### src/rtl/fifo_frame_reader_if.sv
// Signal bundle for fifo_frame_reader: the FIFO read port on one side and
// the frame-tagged sample stream on the other.
interface fifo_frame_reader_if #(
    parameter int DWL = 16,
    parameter int FLW = 8,
    parameter int FCW = 16
);
    logic           FIFO_EMPTY;
    logic           FIFO_INC;
    logic [DWL-1:0] FIFO_DATA;
    logic [DWL-1:0] O_DATA;
    logic           O_VALID;
    logic           I_READY;
    logic [FLW-1:0] O_IDX;
    logic           O_FIRST;
    logic           O_LAST;
    logic [FCW-1:0] FRAME_CNT;

    // Reader side: pops the FIFO and presents the sample stream.
    modport master (
        input  FIFO_EMPTY, FIFO_DATA, I_READY,
        output FIFO_INC, O_DATA, O_VALID, O_IDX, O_FIRST, O_LAST, FRAME_CNT
    );

    // Environment side: FIFO read port and downstream consumer.
    modport slave (
        output FIFO_EMPTY, FIFO_DATA, I_READY,
        input  FIFO_INC, O_DATA, O_VALID, O_IDX, O_FIRST, O_LAST, FRAME_CNT
    );
endinterface

### src/rtl/fifo_frame_reader.sv
// Read-domain drain of the dual-clock sample FIFO. A 2-entry skid buffer
// hides the FIFO's registered read latency so the valid/ready stream runs at
// one sample per cycle, and each sample is tagged with its index inside a
// 2^FLW-point FFT frame while completed frames are counted.
module fifo_frame_reader #(
    parameter int DWL = 16,
    parameter int FLW = 8,
    parameter int FCW = 16
) (
    input  logic                CLK,
    input  logic                RST,
    input  logic                CLR,
    fifo_frame_reader_if.master bus
);

    logic [1:0]     count_q,    count_d;
    logic           inflight_q, inflight_d;
    logic           valid_q,    valid_d;
    logic [DWL-1:0] buf_q [2];
    logic [DWL-1:0] buf_d [2];
    logic [FLW-1:0] idx_q,      idx_d;
    logic [FCW-1:0] frame_q,    frame_d;

    logic           pop;
    logic           fire;
    logic           first_hit;
    logic           last_hit;
    logic [2:0]     occ_after;

    // Handshakes and the issue rule: a new pop is allowed only if the entries
    // left after this cycle's output plus the word in flight fit in 2 slots.
    // The path from I_READY to FIFO_INC is deliberate so the stream never bubbles.
    always_comb begin
        pop       = valid_q && bus.I_READY;
        occ_after = {1'b0, count_q} + {2'b00, inflight_q} - {2'b00, pop};
        fire      = !bus.FIFO_EMPTY && !CLR && (occ_after < 3'd2);
        first_hit = valid_q && (idx_q == '0);
        last_hit  = valid_q && (idx_q == {FLW{1'b1}});
    end

    // Next-state logic for the skid buffer, in-flight flag and frame tagging.
    always_comb begin
        // NOTE: every variable gets its hold value first, so no path leaves a
        // target unassigned and no latch can be inferred.
        count_d    = count_q;
        inflight_d = inflight_q;
        idx_d      = idx_q;
        frame_d    = frame_q;
        buf_d[0]   = buf_q[0];
        buf_d[1]   = buf_q[1];

        if (CLR) begin
            // Clear wins: drop buffered entries and the word in flight.
            count_d    = '0;
            inflight_d = 1'b0;
            idx_d      = '0;
            frame_d    = '0;
        end else begin
            inflight_d = fire;

            if (pop) begin
                idx_d = idx_q + FLW'(1);
                if (last_hit) begin
                    frame_d = frame_q + FCW'(1);
                end
            end

            unique case ({inflight_q, pop})
                2'b10: begin
                    // Capture only: append at the tail (slot = current count).
                    buf_d[count_q[0]] = bus.FIFO_DATA;
                    count_d           = count_q + 2'd1;
                end
                2'b01: begin
                    // Pop only: second entry moves to the head.
                    buf_d[0] = buf_q[1];
                    count_d  = count_q - 2'd1;
                end
                2'b11: begin
                    // Capture and pop together: occupancy unchanged.
                    if (count_q == 2'd1) begin
                        buf_d[0] = bus.FIFO_DATA;
                    end else begin
                        buf_d[0] = buf_q[1];
                        buf_d[1] = bus.FIFO_DATA;
                    end
                end
                default: ;
            endcase
        end

        valid_d = (count_d != 2'd0);
    end

    // State registers.
    always_ff @(posedge CLK or negedge RST) begin
        if (!RST) begin
            count_q    <= '0;
            inflight_q <= 1'b0;
            valid_q    <= 1'b0;
            idx_q      <= '0;
            frame_q    <= '0;
            // NOTE: the two buffer words are reset because the head drives
            // O_DATA directly and must read 0 out of reset; larger storage
            // arrays would normally be left unreset.
            buf_q[0]   <= '0;
            buf_q[1]   <= '0;
        end else begin
            // NOTE: sequential state uses non-blocking assignments so every
            // register samples pre-edge values, independent of block order.
            count_q    <= count_d;
            inflight_q <= inflight_d;
            valid_q    <= valid_d;
            idx_q      <= idx_d;
            frame_q    <= frame_d;
            buf_q[0]   <= buf_d[0];
            buf_q[1]   <= buf_d[1];
        end
    end

    // Outputs; pop request and frame markers are forced low while in reset.
    assign bus.FIFO_INC  = fire && RST;
    assign bus.O_DATA    = buf_q[0];
    assign bus.O_VALID   = valid_q;
    assign bus.O_IDX     = idx_q;
    assign bus.O_FIRST   = first_hit && RST;
    assign bus.O_LAST    = last_hit && RST;
    assign bus.FRAME_CNT = frame_q;

endmodule
### src/flat_wrapper.sv
// flat-port wrapper written by rule: the top's interface ports become plain ports
module fifo_frame_reader_flat 
#(
    parameter int DWL = 16,
    parameter int FLW = 8,
    parameter int FCW = 16
)
  (CLK, RST, CLR, bus_FIFO_EMPTY, bus_FIFO_DATA, bus_I_READY, bus_FIFO_INC, bus_O_DATA, bus_O_VALID, bus_O_IDX, bus_O_FIRST, bus_O_LAST, bus_FRAME_CNT);
  fifo_frame_reader_if #(.DWL(DWL), .FLW(FLW), .FCW(FCW)) bus_i ();
  input  logic CLK;
  input  logic RST;
  input  logic CLR;
  input wire logic [$bits(bus_i.FIFO_EMPTY)-1:0] bus_FIFO_EMPTY;
  input wire logic [$bits(bus_i.FIFO_DATA)-1:0] bus_FIFO_DATA;
  input wire logic [$bits(bus_i.I_READY)-1:0] bus_I_READY;
  output wire logic [$bits(bus_i.FIFO_INC)-1:0] bus_FIFO_INC;
  output wire logic [$bits(bus_i.O_DATA)-1:0] bus_O_DATA;
  output wire logic [$bits(bus_i.O_VALID)-1:0] bus_O_VALID;
  output wire logic [$bits(bus_i.O_IDX)-1:0] bus_O_IDX;
  output wire logic [$bits(bus_i.O_FIRST)-1:0] bus_O_FIRST;
  output wire logic [$bits(bus_i.O_LAST)-1:0] bus_O_LAST;
  output wire logic [$bits(bus_i.FRAME_CNT)-1:0] bus_FRAME_CNT;
  assign bus_i.FIFO_EMPTY = bus_FIFO_EMPTY;
  assign bus_i.FIFO_DATA = bus_FIFO_DATA;
  assign bus_i.I_READY = bus_I_READY;
  assign bus_FIFO_INC = bus_i.FIFO_INC;
  assign bus_O_DATA = bus_i.O_DATA;
  assign bus_O_VALID = bus_i.O_VALID;
  assign bus_O_IDX = bus_i.O_IDX;
  assign bus_O_FIRST = bus_i.O_FIRST;
  assign bus_O_LAST = bus_i.O_LAST;
  assign bus_FRAME_CNT = bus_i.FRAME_CNT;
  fifo_frame_reader #(.DWL(DWL), .FLW(FLW), .FCW(FCW)) u_core (.CLK(CLK), .RST(RST), .CLR(CLR), .bus(bus_i));
endmodule
### config.mk
export PLATFORM = asap7
export DESIGN_NAME = fifo_frame_reader_flat
export DESIGN_NICKNAME = d
export VERILOG_FILES = /design/src/rtl/fifo_frame_reader_if.sv /design/src/rtl/fifo_frame_reader.sv /design/src/flat_wrapper.sv
export SDC_FILE = /design/constraint.sdc
export NUM_CORES = 1
export LEC_CHECK = 0
export BUFFER_PORTS_ARGS = -buffer_cell BUFx2_ASAP7_75t_R
export CAP_MARGIN = 20
export CELL_PAD_IN_SITES_DETAIL_PLACEMENT = 1
export CELL_PAD_IN_SITES_GLOBAL_PLACEMENT = 1
export CORE_MARGIN = 2
export CORE_UTILIZATION = 46
export CORNER = BC
export DETAILED_ROUTE_END_ITERATION = 10
export PLACE_DENSITY_LB_ADDON = 0.1
export SYNTH_ARGS = -nofsm -noshare
export SYNTH_HDL_FRONTEND = slang
export SYNTH_SLANG_ARGS = --single-unit
### constraint.sdc
# times in ps, capacitances in fF
create_clock -name CLK -period 190 [get_ports CLK]
set_input_delay 28.5 -clock CLK [delete_from_list [all_inputs] [get_ports CLK]]
set_output_delay 28.5 -clock CLK [all_outputs]
set_load 2 [all_outputs]
### asap7_excerpts/config.mk
# From asap7/config.mk (excerpt)
# A value set with ?= is a default, which the design's own settings replace.
export DONT_USE_CELLS          = *x1p*_ASAP7* *xp*_ASAP7*
export DONT_USE_CELLS          += SDF* ICG*
export MIN_ROUTING_LAYER       ?= M2
export MIN_CLK_ROUTING_LAYER   ?= M4
export MAX_ROUTING_LAYER       ?= M7
### asap7_excerpts/tech.lef
# From asap7/lef/asap7_tech_1x_201209.lef (excerpt)
LAYER M2
  TYPE ROUTING ;
  DIRECTION HORIZONTAL ;
  WIDTH 0.018 ;
  PITCH 0.045 0.036 ;
END M2
LAYER M3
  TYPE ROUTING ;
  DIRECTION VERTICAL ;
  PITCH 0.036 ;
  WIDTH 0.018 ;
END M3
LAYER M4
  TYPE ROUTING ;
  DIRECTION HORIZONTAL ;
  PITCH 0.048 ;
  WIDTH 0.024 ;
END M4
LAYER M5
  TYPE ROUTING ;
  DIRECTION VERTICAL ;
  PITCH 0.048 ;
  WIDTH 0.024 ;
END M5
LAYER M6
  TYPE ROUTING ;
  DIRECTION HORIZONTAL ;
  PITCH 0.064 ;
  WIDTH 0.032 ;
END M6
LAYER M7
  TYPE ROUTING ;
  DIRECTION VERTICAL ;
  PITCH 0.064 ;
  WIDTH 0.032 ;
  TYPE ROUTING ;
  DIRECTION VERTICAL ;
END M7
# From asap7/lef/asap7sc7p5t_28_R_1x_220121a.lef (excerpt)
SITE asap7sc7p5t
  CLASS CORE ;
  SIZE 0.054 BY 0.270 ;
END asap7sc7p5t
### asap7_excerpts/setRC.tcl
# From asap7/setRC.tcl (excerpt)
# kohm/um and fF/um, for estimates until the routed wires are extracted.
set_layer_rc -layer M2 -resistance 4.62311E-02 -capacitance 1.84542E-01
set_layer_rc -layer M3 -resistance 3.63251E-02 -capacitance 1.53955E-01
set_layer_rc -layer M4 -resistance 2.03083E-02 -capacitance 1.89434E-01
set_layer_rc -layer M5 -resistance 1.93005E-02 -capacitance 1.71593E-01
set_layer_rc -layer M6 -resistance 1.18619E-02 -capacitance 1.76146E-01
set_layer_rc -layer M7 -resistance 1.25311E-02 -capacitance 1.47030E-01
set_wire_rc -signal -resistance 3.23151E-02 -capacitance 1.73323E-01
set_wire_rc -clock -resistance 5.13971E-02 -capacitance 1.44549E-01
### asap7_excerpts/cells.lib
/* Excerpt of the cell library that the flow read, with its values unchanged. Cells: for some kinds
   of gate, the type with the most instances after synthesis of run 1. It also covers part of the
   worst setup path after synthesis of run 1. Delay tables are given for some arcs of that path, cut
   to the rows and columns near its slews and loads. Further tables are examples, with their first
   few index points only. Units and nominal conditions, the same in each file, are given once. Other
   cells, attributes and tables are omitted. */
/* asap7/lib/NLDM/asap7sc7p5t_INVBUF_RVT_FF_nldm_220122.lib.gz */
library (asap7sc7p5t_INVBUF_RVT_FF_nldm_211120) {
  delay_model : table_lookup;
  capacitive_load_unit (1,ff);
  leakage_power_unit : "1pW";
  time_unit : "1ps";
  voltage_unit : "1V";
  nom_temperature : 0;
  nom_voltage : 0.77;
  operating_conditions (PVT_0P77V_0C) {
    process : 1;
    temperature : 0;
    voltage : 0.77;
  }
  lu_table_template (delay_template_7x7_x1) {
    variable_1 : input_net_transition;
    variable_2 : total_output_net_capacitance;
  }
  cell (BUFx2_ASAP7_75t_R) {
    area : 0.0729;
    leakage_power () {
      value : 86.9786;
    }
    pin (Y) {
      direction : output;
      function : "A";
      max_capacitance : 92.16;
      timing () {
        related_pin : "A";
        timing_sense : positive_unate;
        timing_type : combinational;
        cell_fall (delay_template_7x7_x1) {
          index_1 ("5, 10, 20, 40");
          index_2 ("5.76, 11.52, 23.04");
          values ( \
            "19.421, 26.363, 39.8217", \
            "21.0313, 27.9712, 41.4448", \
            "24.1683, 31.066, 44.5322", \
            "29.1814, 36.1697, 49.6531" \
          );
        }
      }
    }
    pin (A) {
      direction : input;
      capacitance : 0.577042;
      rise_capacitance : 0.577042;
      fall_capacitance : 0.576706;
    }
  }
  cell (INVx1_ASAP7_75t_R) {
    area : 0.04374;
    leakage_power () {
      value : 32.6162;
    }
    pin (Y) {
      direction : output;
      function : "!A";
      max_capacitance : 46.08;
    }
    pin (A) {
      direction : input;
      capacitance : 0.683716;
      rise_capacitance : 0.683678;
      fall_capacitance : 0.683716;
    }
  }
}
/* asap7/lib/NLDM/asap7sc7p5t_OA_RVT_FF_nldm_211120.lib.gz */
library (asap7sc7p5t_OA_RVT_FF_nldm_211120) {
  lu_table_template (delay_template_7x7_x1) {
    variable_1 : input_net_transition;
    variable_2 : total_output_net_capacitance;
  }
  power_lut_template (power_template_7x7_x1) {
    variable_1 : input_transition_time;
    variable_2 : total_output_net_capacitance;
  }
  cell (OA211x2_ASAP7_75t_R) {
    area : 0.11664;
    leakage_power () {
      value : 109.87;
    }
    pin (Y) {
      direction : output;
      function : "(A1 * B * C) + (A2 * B * C)";
      max_capacitance : 92.16;
      internal_power () {
        related_pin : "C";
        when : "(!A1 * A2 * B)";
        rise_power (power_template_7x7_x1) {
          index_1 ("5, 10");
          index_2 ("1.44, 2.88");
          values ( \
            "0.241871, 0.248194", \
            "0.239628, 0.245737" \
          );
        }
      }
    }
    pin (A1) {
      direction : input;
      capacitance : 0.541166;
      rise_capacitance : 0.536639;
      fall_capacitance : 0.541166;
    }
    pin (A2) {
      direction : input;
      capacitance : 0.570419;
      rise_capacitance : 0.570067;
      fall_capacitance : 0.570419;
    }
    pin (B) {
      direction : input;
      capacitance : 0.437017;
      rise_capacitance : 0.437017;
      fall_capacitance : 0.430291;
    }
    pin (C) {
      direction : input;
      capacitance : 0.447261;
      rise_capacitance : 0.447261;
      fall_capacitance : 0.439142;
    }
  }
  cell (OA21x2_ASAP7_75t_R) {
    area : 0.10206;
    pin (Y) {
      direction : output;
      function : "(A1 * B) + (A2 * B)";
      max_capacitance : 92.16;
      timing () {
        related_pin : "A1";
        timing_sense : positive_unate;
        timing_type : combinational;
        cell_fall (delay_template_7x7_x1) {
          index_1 ("20, 40");
          index_2 ("1.44, 2.88, 5.76");
          values ( \
            "20.2547, 22.7275, 26.8179", \
            "23.7309, 26.284, 30.5035" \
          );
        }
      }
    }
    pin (A1) {
      direction : input;
      capacitance : 0.618357;
      rise_capacitance : 0.61012;
      fall_capacitance : 0.618357;
    }
    pin (A2) {
      direction : input;
      capacitance : 0.64849;
      rise_capacitance : 0.64849;
      fall_capacitance : 0.648421;
    }
    pin (B) {
      direction : input;
      capacitance : 0.636321;
      rise_capacitance : 0.636321;
      fall_capacitance : 0.629252;
    }
  }
  cell (OAI21x1_ASAP7_75t_R) {
    area : 0.11664;
    pin (Y) {
      direction : output;
      function : "(!A1 * !A2) + (!B)";
      max_capacitance : 46.08;
      timing () {
        related_pin : "A2";
        timing_sense : negative_unate;
        timing_type : combinational;
        cell_rise (delay_template_7x7_x1) {
          index_1 ("10, 20");
          index_2 ("0.72, 1.44");
          values ( \
            "8.79694, 10.7015", \
            "10.6223, 12.7978" \
          );
        }
      }
    }
    pin (A1) {
      direction : input;
      capacitance : 1.23921;
      rise_capacitance : 1.23921;
      fall_capacitance : 1.22492;
    }
    pin (A2) {
      direction : input;
      capacitance : 1.07892;
      rise_capacitance : 1.07761;
      fall_capacitance : 1.07892;
    }
    pin (B) {
      direction : input;
      capacitance : 1.37889;
      rise_capacitance : 1.37827;
      fall_capacitance : 1.37889;
    }
  }
}
/* asap7/lib/NLDM/asap7sc7p5t_SIMPLE_RVT_FF_nldm_211120.lib.gz */
library (asap7sc7p5t_SIMPLE_RVT_FF_nldm_250407) {
  lu_table_template (delay_template_7x7) {
    variable_1 : input_net_transition;
    variable_2 : total_output_net_capacitance;
  }
  cell (AND4x1_ASAP7_75t_R) {
    area : 0.10206;
    pin (Y) {
      direction : output;
      function : "(A * B * C * D)";
      max_capacitance : 46.08;
      timing () {
        related_pin : "B";
        timing_sense : positive_unate;
        timing_type : combinational;
        cell_rise (delay_template_7x7) {
          index_1 ("5, 10, 20, 40");
          index_2 ("0.72, 1.44, 2.88, 5.76");
          values ( \
            "20.3351, 23.2283, 28.0631, 36.4554", \
            "21.2481, 24.134, 28.9659, 37.358", \
            "23.2168, 26.0965, 30.9288, 39.3194", \
            "26.3191, 29.2817, 34.2178, 42.7747" \
          );
        }
      }
    }
    pin (A) {
      direction : input;
      capacitance : 0.65759;
      rise_capacitance : 0.656388;
      fall_capacitance : 0.65759;
    }
    pin (B) {
      direction : input;
      capacitance : 0.613859;
      rise_capacitance : 0.613859;
      fall_capacitance : 0.603316;
    }
    pin (C) {
      direction : input;
      capacitance : 0.612111;
      rise_capacitance : 0.612111;
      fall_capacitance : 0.600632;
    }
    pin (D) {
      direction : input;
      capacitance : 0.630056;
      rise_capacitance : 0.630056;
      fall_capacitance : 0.617848;
    }
  }
}
/* asap7/lib/NLDM/asap7sc7p5t_SEQ_RVT_FF_nldm_220123.lib */
library (asap7sc7p5t_SEQ_RVT_FF_nldm_220123) {
  lu_table_template (delay_template_7x7) {
    variable_1 : input_net_transition;
    variable_2 : total_output_net_capacitance;
  }
  power_lut_template (passive_power_template_7x1) {
    variable_1 : input_transition_time;
  }
  cell (DFFASRHQNx1_ASAP7_75t_R) {
    area : 0.37908;
    leakage_power () {
      value : 190.671;
    }
    pin (QN) {
      direction : output;
      function : "IQN";
      max_capacitance : 46.08;
      timing () {
        related_pin : "CLK";
        timing_sense : non_unate;
        timing_type : rising_edge;
        cell_fall (delay_template_7x7) {
          index_1 ("5, 10, 20");
          index_2 ("2.88, 5.76");
          values ( \
            "46.7566, 56.3899", \
            "48.2945, 57.9249", \
            "51.0991, 60.73" \
          );
        }
      }
    }
    pin (CLK) {
      direction : input;
      capacitance : 0.503152;
      rise_capacitance : 0.503152;
      fall_capacitance : 0.502958;
      internal_power () {
        when : "(!D * !RESETN * !SETN * !QN)";
        rise_power (passive_power_template_7x1) {
          index_1 ("5, 10, 20");
          values ( \
            "0.3345, 0.32966, 0.324972" \
          );
        }
      }
    }
    pin (D) {
      direction : input;
      capacitance : 0.623429;
      rise_capacitance : 0.623429;
      fall_capacitance : 0.620511;
    }
    pin (RESETN) {
      direction : input;
      capacitance : 0.802909;
      rise_capacitance : 0.802909;
      fall_capacitance : 0.800303;
    }
    pin (SETN) {
      direction : input;
      capacitance : 1.16446;
      rise_capacitance : 1.16211;
      fall_capacitance : 1.16446;
    }
    ff (IQN,IQNN) {
      clear : "!SETN";
      clocked_on : "CLK";
      next_state : "!D";
      preset : "!RESETN";
    }
  }
}
==> After elaboration in Yosys (flattened, before gate mapping) <==
Index checks and enable logic that the tools add are counted.
{ "classes": {"add_sub_neg": 6, "mul": 0, "div_mod_pow": 0, "order_cmp": 3, "n_eq_ne": 6, "n_shift": 0, "n_mux": 15, "bitwise": 2, "reduce_logical": 20} }
{ "op_table": {"columns": ["operator", "count"], "rows": [
  ["16-bit 2-to-1 mux", 6],
  ["16-bit case mux with 3 select lines", 1],
  ["32-bit bitwise mux", 1],
  ["16-bit case mux with 2 select lines", 1],
  ["16-bit by 1-bit adder with 16-bit output (second input constant)", 1],
  ["16-bit demux with 1-bit select", 1],
  ["8-bit 2-to-1 mux", 2],
  ["1-bit logical AND", 9],
  ["8-bit by 1-bit adder with 8-bit output (second input constant)", 1],
  ["8-bit equality test (second input constant)", 1],
  ["8-bit zero test", 1],
  ["2-bit nonzero test", 4],
  ["2-bit by 1-bit equality test with 1-bit output (second input constant)", 2],
  ["2-bit equality test (second input constant)", 2],
  ["2-bit case mux with 2 select lines", 1],
  ["2-bit AND reduction", 2],
  ["2-bit by 1-bit adder with 3-bit output", 1],
  ["3-bit by 2-bit less-than comparator with 1-bit output (second input constant)", 1],
  ["3-bit AND reduction", 1],
  ["3-bit nonzero test", 1],
  ["3-bit by 1-bit subtractor with 3-bit output", 1],
  ["2-bit by 1-bit adder with 2-bit output (second input constant)", 1],
  ["2-bit greater-or-equal comparator (second input constant)", 1],
  ["1-bit zero test", 2],
  ["7 further kinds", 7]
]} }
{ "totals": {"ff_bits": 60, "latchBits": 0, "ramBits": 0, "rom_bits": 0, "wordCells": 59, "mem_count": 0} }

==> Depth between registers and ports, before layout <==
Gate-level depths: netlist of run 1.
{ "depth": {"word_depth": 7, "mapped_depth": 6, "mapped_depth_nobuf": 4} }

==> Least setup slack after synthesis of run 1 <==
Ideal clock, no wire load.
{ "synth_path": {"path_kind": "register to output", "from": "reg u_core.valid_q, in the netlist u_core.bus.O_VALID", "to": "out bus_FIFO_INC", "arrival_time_ps": 164.7, "required_ps": 161.5, "setup_slack_ps": -3.2, "stages_incl_launch_ff": 6, "cell_sequence": "DFFASRHQNx1 BUFx2 OA21x2 BUFx2 OAI21x1 AND4x1"} }
{ "synth_between": {"elab_chain_len": 5} }
{ "synth_lines": {"columns": ["element", "line", "source"], "rows": [
  ["from (decl)", "fifo_frame_reader.sv:18", "logic valid_q, valid_d;"],
  ["from (signal assigned)", "fifo_frame_reader.sv:113", "valid_q <= valid_d;"],
  ["1-bit logical AND", "fifo_frame_reader.sv:34", "pop = valid_q && bus.I_READY;"],
  ["3-bit by 1-bit subtractor with 3-bit output", "fifo_frame_reader.sv:35", "occ_after = {1'b0, count_q} + {2'b00, inflight_q} - {2'b00, pop};"],
  ["3-bit by 2-bit less-than comparator with 1-bit output", "fifo_frame_reader.sv:36", "fire = !bus.FIFO_EMPTY && !CLR && (occ_after < 3'd2);"],
  ["1-bit logical AND", "fifo_frame_reader.sv:36", null],
  ["1-bit logical AND", "fifo_frame_reader.sv:122", "assign bus.FIFO_INC = fire && RST;"],
  ["to (decl)", "flat_wrapper.sv:16", "output wire logic [$bits(bus_i.FIFO_INC)-1:0] bus_FIFO_INC;"]
]} }
No other way between the ends.

==> Final worst setup path of run 1 <==
{ "layout_path": {"from": "reg u_core.count_q[0]", "to": "out bus_FIFO_INC"} }
{ "layout_between": {"elab_chain_len": 5} }
{ "layout_lines": {"columns": ["element", "line", "source"], "rows": [
  ["from (decl)", "fifo_frame_reader.sv:16", "logic [1:0] count_q, count_d;"],
  ["from (signal assigned)", "fifo_frame_reader.sv:111", "count_q <= count_d;"],
  ["2-bit by 1-bit adder with 3-bit output", "fifo_frame_reader.sv:35", null],
  ["3-bit by 1-bit subtractor with 3-bit output", "fifo_frame_reader.sv:35", null],
  ["3-bit by 2-bit less-than comparator with 1-bit output", "fifo_frame_reader.sv:36", null],
  ["1-bit logical AND", "fifo_frame_reader.sv:36", null],
  ["1-bit logical AND", "fifo_frame_reader.sv:122", null]
]} }
No other way between the ends.

==> Use of the excerpt's cells after synthesis of run 1 <==
{ "synth_cell_usage": {"columns": ["lib_cell", "count", "total_area_um2"], "rows": [
  ["INVx1", 65, 2.843],
  ["DFFASRHQNx1", 60, 22.745],
  ["OA211x2", 33, 3.849],
  ["BUFx2", 33, 2.406],
  ["OA21x2", 8, 0.816],
  ["AND4x1", 7, 0.714],
  ["OAI21x1", 4, 0.467],
  ["other types (28)", 166, 19.391],
  ["total", 376, 53.232]
]} }

==> Cell delays on the worst setup path before layout of run 1 <==
Ideal clock, no wire load.
{ "synth_launch": {"path_kind": "register to output", "launch_clk_at_ps": 0.0} }
{ "synth_path_arcs": {"columns": ["lib_cell", "arc", "edge_in_out", "input_slew_ps", "output_load_fF", "arc_delay_ps"], "rows": [
  ["DFFASRHQNx1", "CLK->QN", "rise->fall", 0.0, 3.21, 46.3],
  ["BUFx2", "A->Y", "fall->fall", 28.4, 7.84, 28.8],
  ["OA21x2", "A1->Y", "fall->fall", 22.7, 4.87, 26.0],
  ["BUFx2", "A->Y", "fall->fall", 16.6, 6.60, 24.1],
  ["OAI21x1", "A2->Y", "fall->rise", 19.4, 1.27, 12.1],
  ["AND4x1", "B->Y", "rise->rise", 16.6, 2.00, 27.3]
]} }
{ "synth_capture": {"arrival_time_ps": 164.7, "required_ps": 161.5, "setup_slack_ps": -3.2} }

==> results.yml, run 1 <==
place:
  place_congestion: 0.544
  numPlacedInstances: 574
  dp_hpwl_um: 900
  port-buffer-count: 64
  placed_area_um2: 63.1
grt:
  gr-total-overflow: 0
  grt_pass1_vias: 4046
  grtUsageTotal: 0.0740
  grt_max_degree: 42
  grt_pass1_wl_um: 2050
timing:
  slew_violations: 0
  min_period_ps: 211
  setup_ws_ps: -21.0
  worstMarginPinSlew_ps: 79.7
  rsz0062_at_grt: "yes"
  worst_slew_margin_rel: 0.751
  timing.fmax_mhz: 4740
  clock_skew_ps: 2.55
  finalSetupViolations: 8
  period_share: 1.11
  hold_violations: 0
synthesis:
  ys_ff_latch: 60
  ys.flop_type: "DFFASRHQNx1"
  synth_async_sr_flop_share: 1.00
  syn_area_per_cell_um2: 0.142
  synth.distinct_cells: 35
  synth-seq-area-share: 0.427
  netlist_area_um2: 53.2
  yosysWarnings: 1
  synthCells: 376
layout:
  finish.utilization: 0.598
  layout-drive-gt1-share: 0.407
  multi_input_area_um2: 24.4
  fill_cells: 846
  final_area_um2: 67.4
  seqCellArea_um2: 22.7
  instances_no_fill: 611
  diodes: 0
  areaGrowthSynthToFinish_pct: 26.5
  nets: 550
worst_setup_path:
  path_buf_inv: 2
  reg2regPathDepth: 5
  crit_family: "simple AND/OR/NAND/NOR gates"
  cp.depth: 5
  slowest_delay_ps: 45
  crit_required_ps: 162
  worstSetupStartpointType: "flop"
  slowest_stage: "DFFASRHQNx1"
  cp-end-kind: "output port"
  worstPathMaxFanout: 4
  worstPathArrival_ps: 182
  critPathKind: "flop to output port"
  path_cells: "INVx1 -> OR5x1 -> AND3x1 -> AND4x1 -> BUFx3"
floorplanning:
  io_pins: 65
  die_x_um: 14.8
  die_h_um: 14.8
  core-area_um2: 113
  num_rows: 39
  initial_core_util: 0.473
  dieArea_um2: 218
route:
  wire_per_inst_um: 2.15
  dr.pass1.iters: 3
  wirelength_um: 1310
  first_iter_violations: 91
  avgViaCountPerCell: 6.96
  via_count: 4254
  ant_nets: 0
  drc: 0
power_and_ir_drop:
  cellPowerDensity_nw_per_um2: 26800
  ir_worst_vdd_v: 0.0122
  p_leak_nw: 38.0
worst_hold_path:
  min_path_type: "input pin to asynchronous set/reset pin"
clocking:
  clock_latency_ps: 46
  cts_sinks: 60
  root_buffer: "BUFx4"
  clock_path_buffers: 2
  cts.clk_slew.worst_paths_ps: 14
  htreeDepth: 3
  cts-buffers-inserted: 9
  cts_tree: "done"
run:
  cap_viol_max_count: 0
run_status:
  outcome: "complete, but fails checks"
  violations: "setup timing"
==> cells in the final DEF, fill, tap and decap left out, types with 4 or more instances in the layout <==
master	instances
TIEHIx1	60
DFFASRHQNx1	60
AND4x1	7
BUFx2	66
OR4x1	11
AND3x1	15
BUFx6f	9
AOI21x1	16
OR3x1	27
BUFx3	49
OA21x2	8
INVx1	64
BUFx4	9
AOI22x1	16
OA211x2	33
OAI21x1	4
AND2x2	5
OA31x2	6
NOR2x1	11
INVx2	4
AND5x1	7
OR5x1	5
XNOR2x2	5
AO21x1	6
AO31x2	7
==> cell families after synthesis <==
kind of cell,Yosys count,share of synthesized area
other,1,0.000822
flip-flops,60,0.427
buffers and inverters,108,0.116
AO/OA/AOI/OAI,99,0.251
AND/OR/NAND/NOR,103,0.190
XOR/XNOR,5,0.0151
==> path summary, 6_finish.rpt <==
| kind | start | to | slack, ps |
|---|---|---|---|
| setup / recovery | u_core.count_q[0]$_DFF_PN0_ | bus_FIFO_INC | -21 |
| setup reg to reg | u_core.bus.O_IDX[0]$_DFFE_PN0P_ | u_core.bus.O_IDX[7]$_DFFE_PN0P_ | -5 |
| hold reg to reg | u_core.bus.O_DATA[5]$_DFFE_PN0P_ | u_core.bus.O_DATA[5]$_DFFE_PN0P_ | 39 |
| max in group asynchronous | RST | u_core.bus.O_IDX[2]$_DFFE_PN0P_ | 155 |
| hold / removal | RST | u_core.bus.O_IDX[6]$_DFFE_PN0P_ | 2 |
| min in group CLK | bus_FIFO_DATA[11] | u_core.bus.O_DATA[11]$_DFFE_PN0P_ | 5 |
==> worst reg2reg max path: cells and delay by family, from the launching register on <==
family,cells,stage delay (ps)
buffers and inverters,1,15
and+or+nand+nor,3,94
DFF,1,44
xor gates and xnor gates,1,28
==> timing repair <==
| action | CTS | global route |
|---|---|---|
| setup buffers | 13 | 6 |
| hold buffers | 2 | 1 |
| resized for setup | 7 | 3 |
| endpoints found under the setup margin | 3 | 45 |
| pin swaps | 7 | 6 |
| endpoints found under the hold margin | 5 | 1 |
==> cells in the mapped netlist (5+ instances only) <==
cell type	number	area [µm²]
INVx1	65	2.84
DFFASRHQNx1	60	22.7
BUFx2	33	2.41
OA211x2	33	3.85
OR3x1	28	2.45
AOI21x1	16	1.87
AOI22x1	16	2.33
AND3x1	15	1.31
OR4x1	12	1.22
NOR2x1	11	0.962
OA21x2	8	0.816
AND4x1	7	0.714
AND5x1	7	0.816
AO31x2	7	1.63
AO21x1	6	0.525
OA31x2	6	1.31
AND2x2	5	0.437
OR5x1	5	0.583
XNOR2x2	5	0.802
==> registers in the layout, summed over array words and instances (netlist names) <==
signal,count
u_core.bus.O_IDX,8
u_core.inflight_q,1
u_core.bus.FRAME_CNT,16
u_core.bus.O_DATA,16
u_core.bus.O_VALID,1
u_core.buf_q,16
u_core.count_q,2
==> layer usage <==
metal | track usage | vias up | wire length [µm]
M4 | 0.0222 | 56 | 133
M7 | 0 | - | 0
M3 | 0.152 | 259 | 650
M5 | 0.0231 | 0 | 48
M1 | - | 1557 | -
M2 | 0.163 | 2382 | 481
M6 | 0 | 0 | 0
==> where the power goes <==
part / total (W) / internal [W] / switching, W / leakage, nW
combinational: 0.000686 / 0.000324 / 0.000362 / 29.7
clock: 0.000409 / 0.000243 / 0.000166 / 1.53
sequential: 0.000707 / 0.000600 / 0.000107 / 6.79
total: 0.00180 / 0.00117 / 0.000635 / 38.0
==> area by class of cell <==
type                    instances  share of cell area
multi-input cells             207               0.363
clock buffers                  15              0.0279
well taps                      78              0.0338
inverters                      68              0.0450
flip-flops and latches         60               0.338
tie cells                      60              0.0390
repair buffers                123               0.154
==> metrics by stage <==
step / worst slack, ps / power, W / hold slack, ps / TNS, ps
after CTS: -22.1 / 0.00179 / 1.20 / -50.9
after detailed placement: 5.86 / 0.00135 / 31.8 / 0
final: -21.0 / 0.00180 / 2.15 / -48.3
after global routing: -28.6 / 0.00187 / 1.74 / -87.4
after global placement: 6.94 / 0.00134 / 31.9 / 0
after floorplan: 1.33 / 0.00123 / 11.6 / 0
(Power assumes the default switching activity.)
==> run 2, diff against run 1 <==
--- a/config.mk
+++ b/config.mk
@@ -8,9 +8,8 @@
 export BUFFER_PORTS_ARGS = -buffer_cell BUFx2_ASAP7_75t_R
 export CAP_MARGIN = 20
 export CELL_PAD_IN_SITES_DETAIL_PLACEMENT = 1
-export CELL_PAD_IN_SITES_GLOBAL_PLACEMENT = 1
-export CORE_MARGIN = 2
-export CORE_UTILIZATION = 46
+export CELL_PAD_IN_SITES_GLOBAL_PLACEMENT = 2
+export CORE_UTILIZATION = 38
 export CORNER = BC
 export DETAILED_ROUTE_END_ITERATION = 10
 export PLACE_DENSITY_LB_ADDON = 0.1
==> results.yml, run 2 (same netlist as run 1, synthesis figures left out) <==
run_status:
  outcome: "complete, but fails checks"
  violations: "setup timing"
layout:
  nets: 551
  instances_no_fill: 621
  most-common-layout-cells: "67 x BUFx2, 64 x INVx1, 60 x DFFASRHQNx1, 60 x TIEHIx1, 51 x BUFx3"
  fill_cells: 965
  layout-drive-gt1-share: 0.409
  finish.utilization: 0.495
  final_area_um2: 67.6
  areaGrowthSynthToFinish_pct: 27.1
  final_common_cell: "BUFx2"
  diodes: 0
route:
  first_iter_violations: 67
  dr.pass1.iters: 4
  wire_per_inst_um: 2.04
  wirelength_um: 1270
  avgViaCountPerCell: 6.73
  via_count: 4178
  ant_nets: 0
  drc: 0
floorplanning:
  die_x_um: 13.8
  io_pins: 65
  num_rows: 43
  initial_core_util: 0.389
  dieArea_um2: 191
  die_h_um: 13.8
  core-area_um2: 137
power_and_ir_drop:
  ir_worst_vdd_v: 0.00851
  p_leak_nw: 37.5
  power_w: 0.00182
  cellPowerDensity_nw_per_um2: 26900
worst_setup_path:
  critPathKind: "flop to output port"
  worstSetupStartpointType: "flop"
  worstPathArrival_ps: 186
  cp-end-kind: "output port"
  worstPathMaxFanout: 2
  crit_required_ps: 162
timing:
  timing.fmax_mhz: 4650
  min_period_ps: 215
  setup_tns_ps: -64.0
  period_share: 1.13
  clock_skew_ps: 2.81
  worst_slew_margin_rel: 0.683
  slew_violations: 0
  setup_ws_ps: -24.8
  worstMarginPinSlew_ps: 102
  rsz0062_at_grt: "yes"
  hold_violations: 0
  finalSetupViolations: 9
grt:
  grtUsageTotal: 0.0819
  busiest_layer: "M2"
  grtUsagem3: 0.161
  gr-total-overflow: 0
  grt_max_degree: 42
  grt_pass1_wl_um: 2000
  grt_pass1_vias: 3968
  grt_util_m4: 0.0181
  m2_usage: 0.190
clocking:
  cts.clk_slew.worst_paths_ps: 15
  root_buffer: "BUFx4"
  cts_sinks: 60
  clock_path_buffers: 2
  clock_latency_ps: 45
  cts_tree: "done"
  htreeDepth: 3
  cts-buffers-inserted: 9
worst_hold_path:
  min_path_type: "input pin to asynchronous set/reset pin"
place:
  numPlacedInstances: 585
  port-buffer-count: 64
  dp_hpwl_um: 885
  place_congestion: 0.512
  placed_area_um2: 63.4
run:
  cap_viol_max_count: 0
[run 2: cell type report]
class                      instances  area, µm²  share of cell area
sequential                        60       22.7               0.336
clock buffer                      16       1.90              0.0280
tie                               60       2.62              0.0388
multi-input combinational        207       24.4               0.361
inverter                          68       3.03              0.0448
tap                               86       2.51              0.0371
timing repair buffer             124       10.4               0.154
[run 2: stage by stage]
| step | hold WS, ps | worst slack, ps |
|---|---|---|
| 2_1_floorplan | 11.6 | 1.33 |
| 6_report | 5.09 | -24.8 |
| 3_3_place_gp | 33.5 | 8.48 |
| 5_1_grt | 1.71 | -31.7 |
| 4_1_cts | 3.13 | -25.4 |
| 3_5_place_dp | 33.4 | 6.27 |
[run 2: metal layers]
metal	share of wire	routed length [µm]
M7	0	0
M6	0	0
M5	0.039	49
M4	0.069	87
M3	0.49	616
M2	0.41	516
[run 2: where the power goes]
part,switching [W],internal (W),leakage [nW]
clock network,0.000170,0.000238,1.50
logic,0.000364,0.000341,29.2
registers,0.000107,0.000600,6.79
[run 2: what timing repair did]
item	4_1_cts	5_1_grt
setup endpoints to repair	3	29
pin swaps	4	15
hold buffers	3	0
gates cloned	0	1
resized for setup	13	4
setup buffers	11	6
endpoints found under the hold margin	3	0
[run 2: critical path, stage by stage, from the launching register on]
cell,delay (ps)
DFFASRHQNx1,48
BUFx3,18
AND3x1,20
OR2x2,16
AND4x1,23
BUFx3,14
[run 2: path summary, 6_finish.rpt]
check | slack [ps] | depth (start not counted) | startpoint | endpoint
setup reg to reg | -6 | 7 | u_core.bus.O_VALID$_DFF_PN0_ | u_core.bus.FRAME_CNT[10]$_DFFE_PN0P_
hold / removal | 5 | 3 | RST | u_core.bus.O_IDX[5]$_DFFE_PN0P_
min in group CLK | 5 | 4 | bus_FIFO_DATA[10] | u_core.bus.O_DATA[10]$_DFFE_PN0P_
max in group asynchronous | 136 | 3 | RST | u_core.bus.O_DATA[7]$_DFFE_PN0P_
setup / recovery | -25 | 5 | u_core.count_q[0]$_DFF_PN0_ | bus_FIFO_INC
hold reg to reg | 39 | 1 | u_core.bus.O_DATA[8]$_DFFE_PN0P_ | u_core.bus.O_DATA[8]$_DFFE_PN0P_
==> run 3, diff against run 2 <==
--- a/config.mk
+++ b/config.mk
@@ -5,11 +5,12 @@
 export SDC_FILE = /design/constraint.sdc
 export NUM_CORES = 1
 export LEC_CHECK = 0
+export ABC_AREA = 1
 export BUFFER_PORTS_ARGS = -buffer_cell BUFx2_ASAP7_75t_R
 export CAP_MARGIN = 20
 export CELL_PAD_IN_SITES_DETAIL_PLACEMENT = 1
 export CELL_PAD_IN_SITES_GLOBAL_PLACEMENT = 2
-export CORE_UTILIZATION = 38
+export CORE_UTILIZATION = 41
 export CORNER = BC
 export DETAILED_ROUTE_END_ITERATION = 10
 export PLACE_DENSITY_LB_ADDON = 0.1
==> constraint.sdc (replaced) <==
# times in ps, capacitances in fF
create_clock -name CLK -period 250 [get_ports CLK]
set_input_delay 37.5 -clock CLK [delete_from_list [all_inputs] [get_ports CLK]]
set_output_delay 37.5 -clock CLK [all_outputs]
set_load 2 [all_outputs]
==> results.yml, run 3 <==
synthesis:
  synth-seq-area-share: 0.414
  ys_ff_latch: 60
  synth_async_sr_flop_share: 1.00
  ys.flop_type: "DFFASRHQNx1"
  netlist_area_um2: 54.9
  synth_area_leaders: "DFFASRHQNx1 41%, NAND2x1 12%, NOR2x1 7.5%"
  yosys.area.top_type: "DFFASRHQNx1"
  synth.most_common_cell: "NAND2x1"
  yosysWarnings: 1
  synth.distinct_cells: 28
  synthTopCellsByCount: "78 x NAND2x1, 60 x DFFASRHQNx1, 51 x INVx1"
  synthCells: 410
  syn_area_per_cell_um2: 0.134
  netlist.area_leader.share: 0.414
layout:
  diodes: 0
  fill_cells: 927
  nets: 553
  final_common_cell: "NAND2x1"
  layout-drive-gt1-share: 0.294
  areaGrowthSynthToFinish_pct: 19.9
  seqCellArea_um2: 22.7
  most-common-layout-cells: "76 x NAND2x1, 66 x BUFx2, 60 x DFFASRHQNx1, 60 x TIEHIx1, 51 x INVx1"
  multi_input_area_um2: 27.0
power_and_ir_drop:
  cellPowerDensity_nw_per_um2: 21700
  ir_worst_vdd_v: 0.00657
  power_w: 0.00143
  p_leak_nw: 33.5
timing:
  worst_slew_margin_rel: 0.762
  worstMarginPinSlew_ps: 76.1
  rsz0062_at_grt: "no"
  setup_tns_ps: 0
  whs_ps: 4.75
  period_share: 0.956
  hold_violations: 0
  slew_violations: 0
  setup_ws_ps: 11.0
  finalSetupViolations: 0
  clock_skew_ps: 2.41
  timing.fmax_mhz: 4180
  min_period_ps: 239
worst_setup_path:
  slowest_stage: "DFFASRHQNx1"
  crit_family: "simple AND/OR/NAND/NOR gates"
  worstSetupStartpointType: "flop"
  worstPathMaxFanout: 3
  cp-end-kind: "output port"
  slowest_delay_ps: 50
  critPathKind: "flop to output port"
  path_cells: "INVx3 -> NAND2x2 -> NAND2x2 -> INVx1 -> NAND2x1 -> NAND2x1 -> AOI21x1 -> AND2x2 -> BUFx2"
  worstPathArrival_ps: 201
  path_buf_inv: 3
  crit_required_ps: 213
route:
  wire_per_inst_um: 1.70
  dr.pass1.iters: 3
  avgViaCountPerCell: 5.84
  wl_m3_um: 513
  drc: 0
  wirelength_m2_um: 422
  dr_wl_m4_um: 75
  first_iter_violations: 57
  ant_nets: 0
  wirelength_um: 1050
  via_count: 3624
floorplanning:
  dieArea_um2: 184
  num_rows: 42
  core-area_um2: 130
  die_h_um: 13.6
  initial_core_util: 0.421
  io_pins: 65
  die_x_um: 13.6
clocking:
  cts_tree: "done"
  cts.clk_slew.worst_paths_ps: 17
  cts_sinks: 60
  clock_path_buffers: 2
  cts-buffers-inserted: 9
  clock_latency_ps: 46
  root_buffer: "BUFx4"
  htreeDepth: 3
place:
  place_congestion: 0.510
  pre_cts_slack_ps: 37.2
  dp_hpwl_um: 769
  port-buffer-count: 64
run:
  cap_viol_max_count: 0
grt:
  gr-total-overflow: 0
  grtUsageTotal: 0.0755
  grt_max_degree: 33
  grt_pass1_vias: 3650
  grt_pass1_wl_um: 1740
run_status:
  outcome: "complete, no violations"
worst_hold_path:
  min_path_type: "input pin to flop"
[run 3: cell count changes in the layout (fill, tap and decap cells not counted), moves of 24 or more]
cell,before,now
OR3x1,28,4
BUFx3,51,14
OA211x2,33,0
OAI21x1,4,30
NOR2x1,9,47
NAND2x1,1,76
[run 3: through the flow]
step | util | cell area [µm²] | cells
2_1_floorplan | - | 57.5 | 469
3_3_place_gp | 0.482 | 62.9 | 595
3_5_place_dp | 0.482 | 62.9 | 595
4_1_cts | 0.501 | 65.3 | 615
5_1_grt | 0.505 | 65.9 | 621
6_report | 0.505 | 65.9 | 621
[run 3: worst paths after layout]
check                                        startpoint                                    to  slack, ps  cells past startpoint
max                        u_core.bus.O_VALID$_DFF_PN0_                          bus_FIFO_INC         11                      9
min in group asynchronous                           RST          u_core.buf_q[13]$_DFFE_PN0P_          9                      2
min                                   bus_FIFO_DATA[15]          u_core.buf_q[15]$_DFFE_PN0P_          5                      3
min reg2reg                u_core.buf_q[14]$_DFFE_PN0P_          u_core.buf_q[14]$_DFFE_PN0P_         38                      1
max in group asynchronous                           RST   u_core.bus.FRAME_CNT[5]$_DFFE_PN0P_        174                      3
max reg2reg                u_core.bus.O_VALID$_DFF_PN0_  u_core.bus.FRAME_CNT[15]$_DFFE_PN0P_         18                      9
[run 3: kinds of logic (layout without fill, tap and decap cells)]
| family | after synthesis | count (layout) | share of synthesized area |
|---|---|---|---|
| AOI/OAI and AO/OA | 76 | 76 | 0.154 |
| other | 1 | 60 | 0.000796 |
| xor gates and xnor gates | 4 | 4 | 0.0117 |
| buffers and inverters | 87 | 155 | 0.0950 |
| and+or+nand+nor | 182 | 182 | 0.325 |
| DFF | 60 | 60 | 0.414 |
[run 3: worst min-delay path: cells and delay by family]
kind,cells,cell delay (ps)
AOI/OAI and AO/OA,1,6
buffers and inverters,1,12
and+or+nand+nor,1,9
[run 3: metal layers]
layer,up-vias,part of all wire,global-route usage
M7,-,0,0
M6,0,0,0
M5,0,0.039,0.0317
M4,43,0.071,0.0270
M3,142,0.49,0.148
M2,2000,0.40,0.165
M1,1439,-,-
[run 3: cell type report]
| class | instances | area share |
|---|---|---|
| timing repair buffer | 82 | 0.0972 |
| clock buffer | 14 | 0.0283 |
| tap | 84 | 0.0372 |
| tie | 60 | 0.0398 |
| clock inverter | 2 | 0.00221 |
| inverter | 57 | 0.0394 |
| multi-input combinational | 262 | 0.411 |
| sequential | 60 | 0.345 |
[run 3: power by group]
part / internal [W] / switching (W) / total, W
registers: 0.000465 / 0.0000660 / 0.000531
clock network: 0.000193 / 0.000142 / 0.000335
logic: 0.000234 / 0.000327 / 0.000561
[run 3: repair_timing]
action,CTS,global route
endpoints found under the hold margin,5,0
cloned,0,0
endpoints found under the setup margin,1,1
setup buffers,3,6
pin swaps,3,4
resized for setup,2,0
hold buffers,1,0
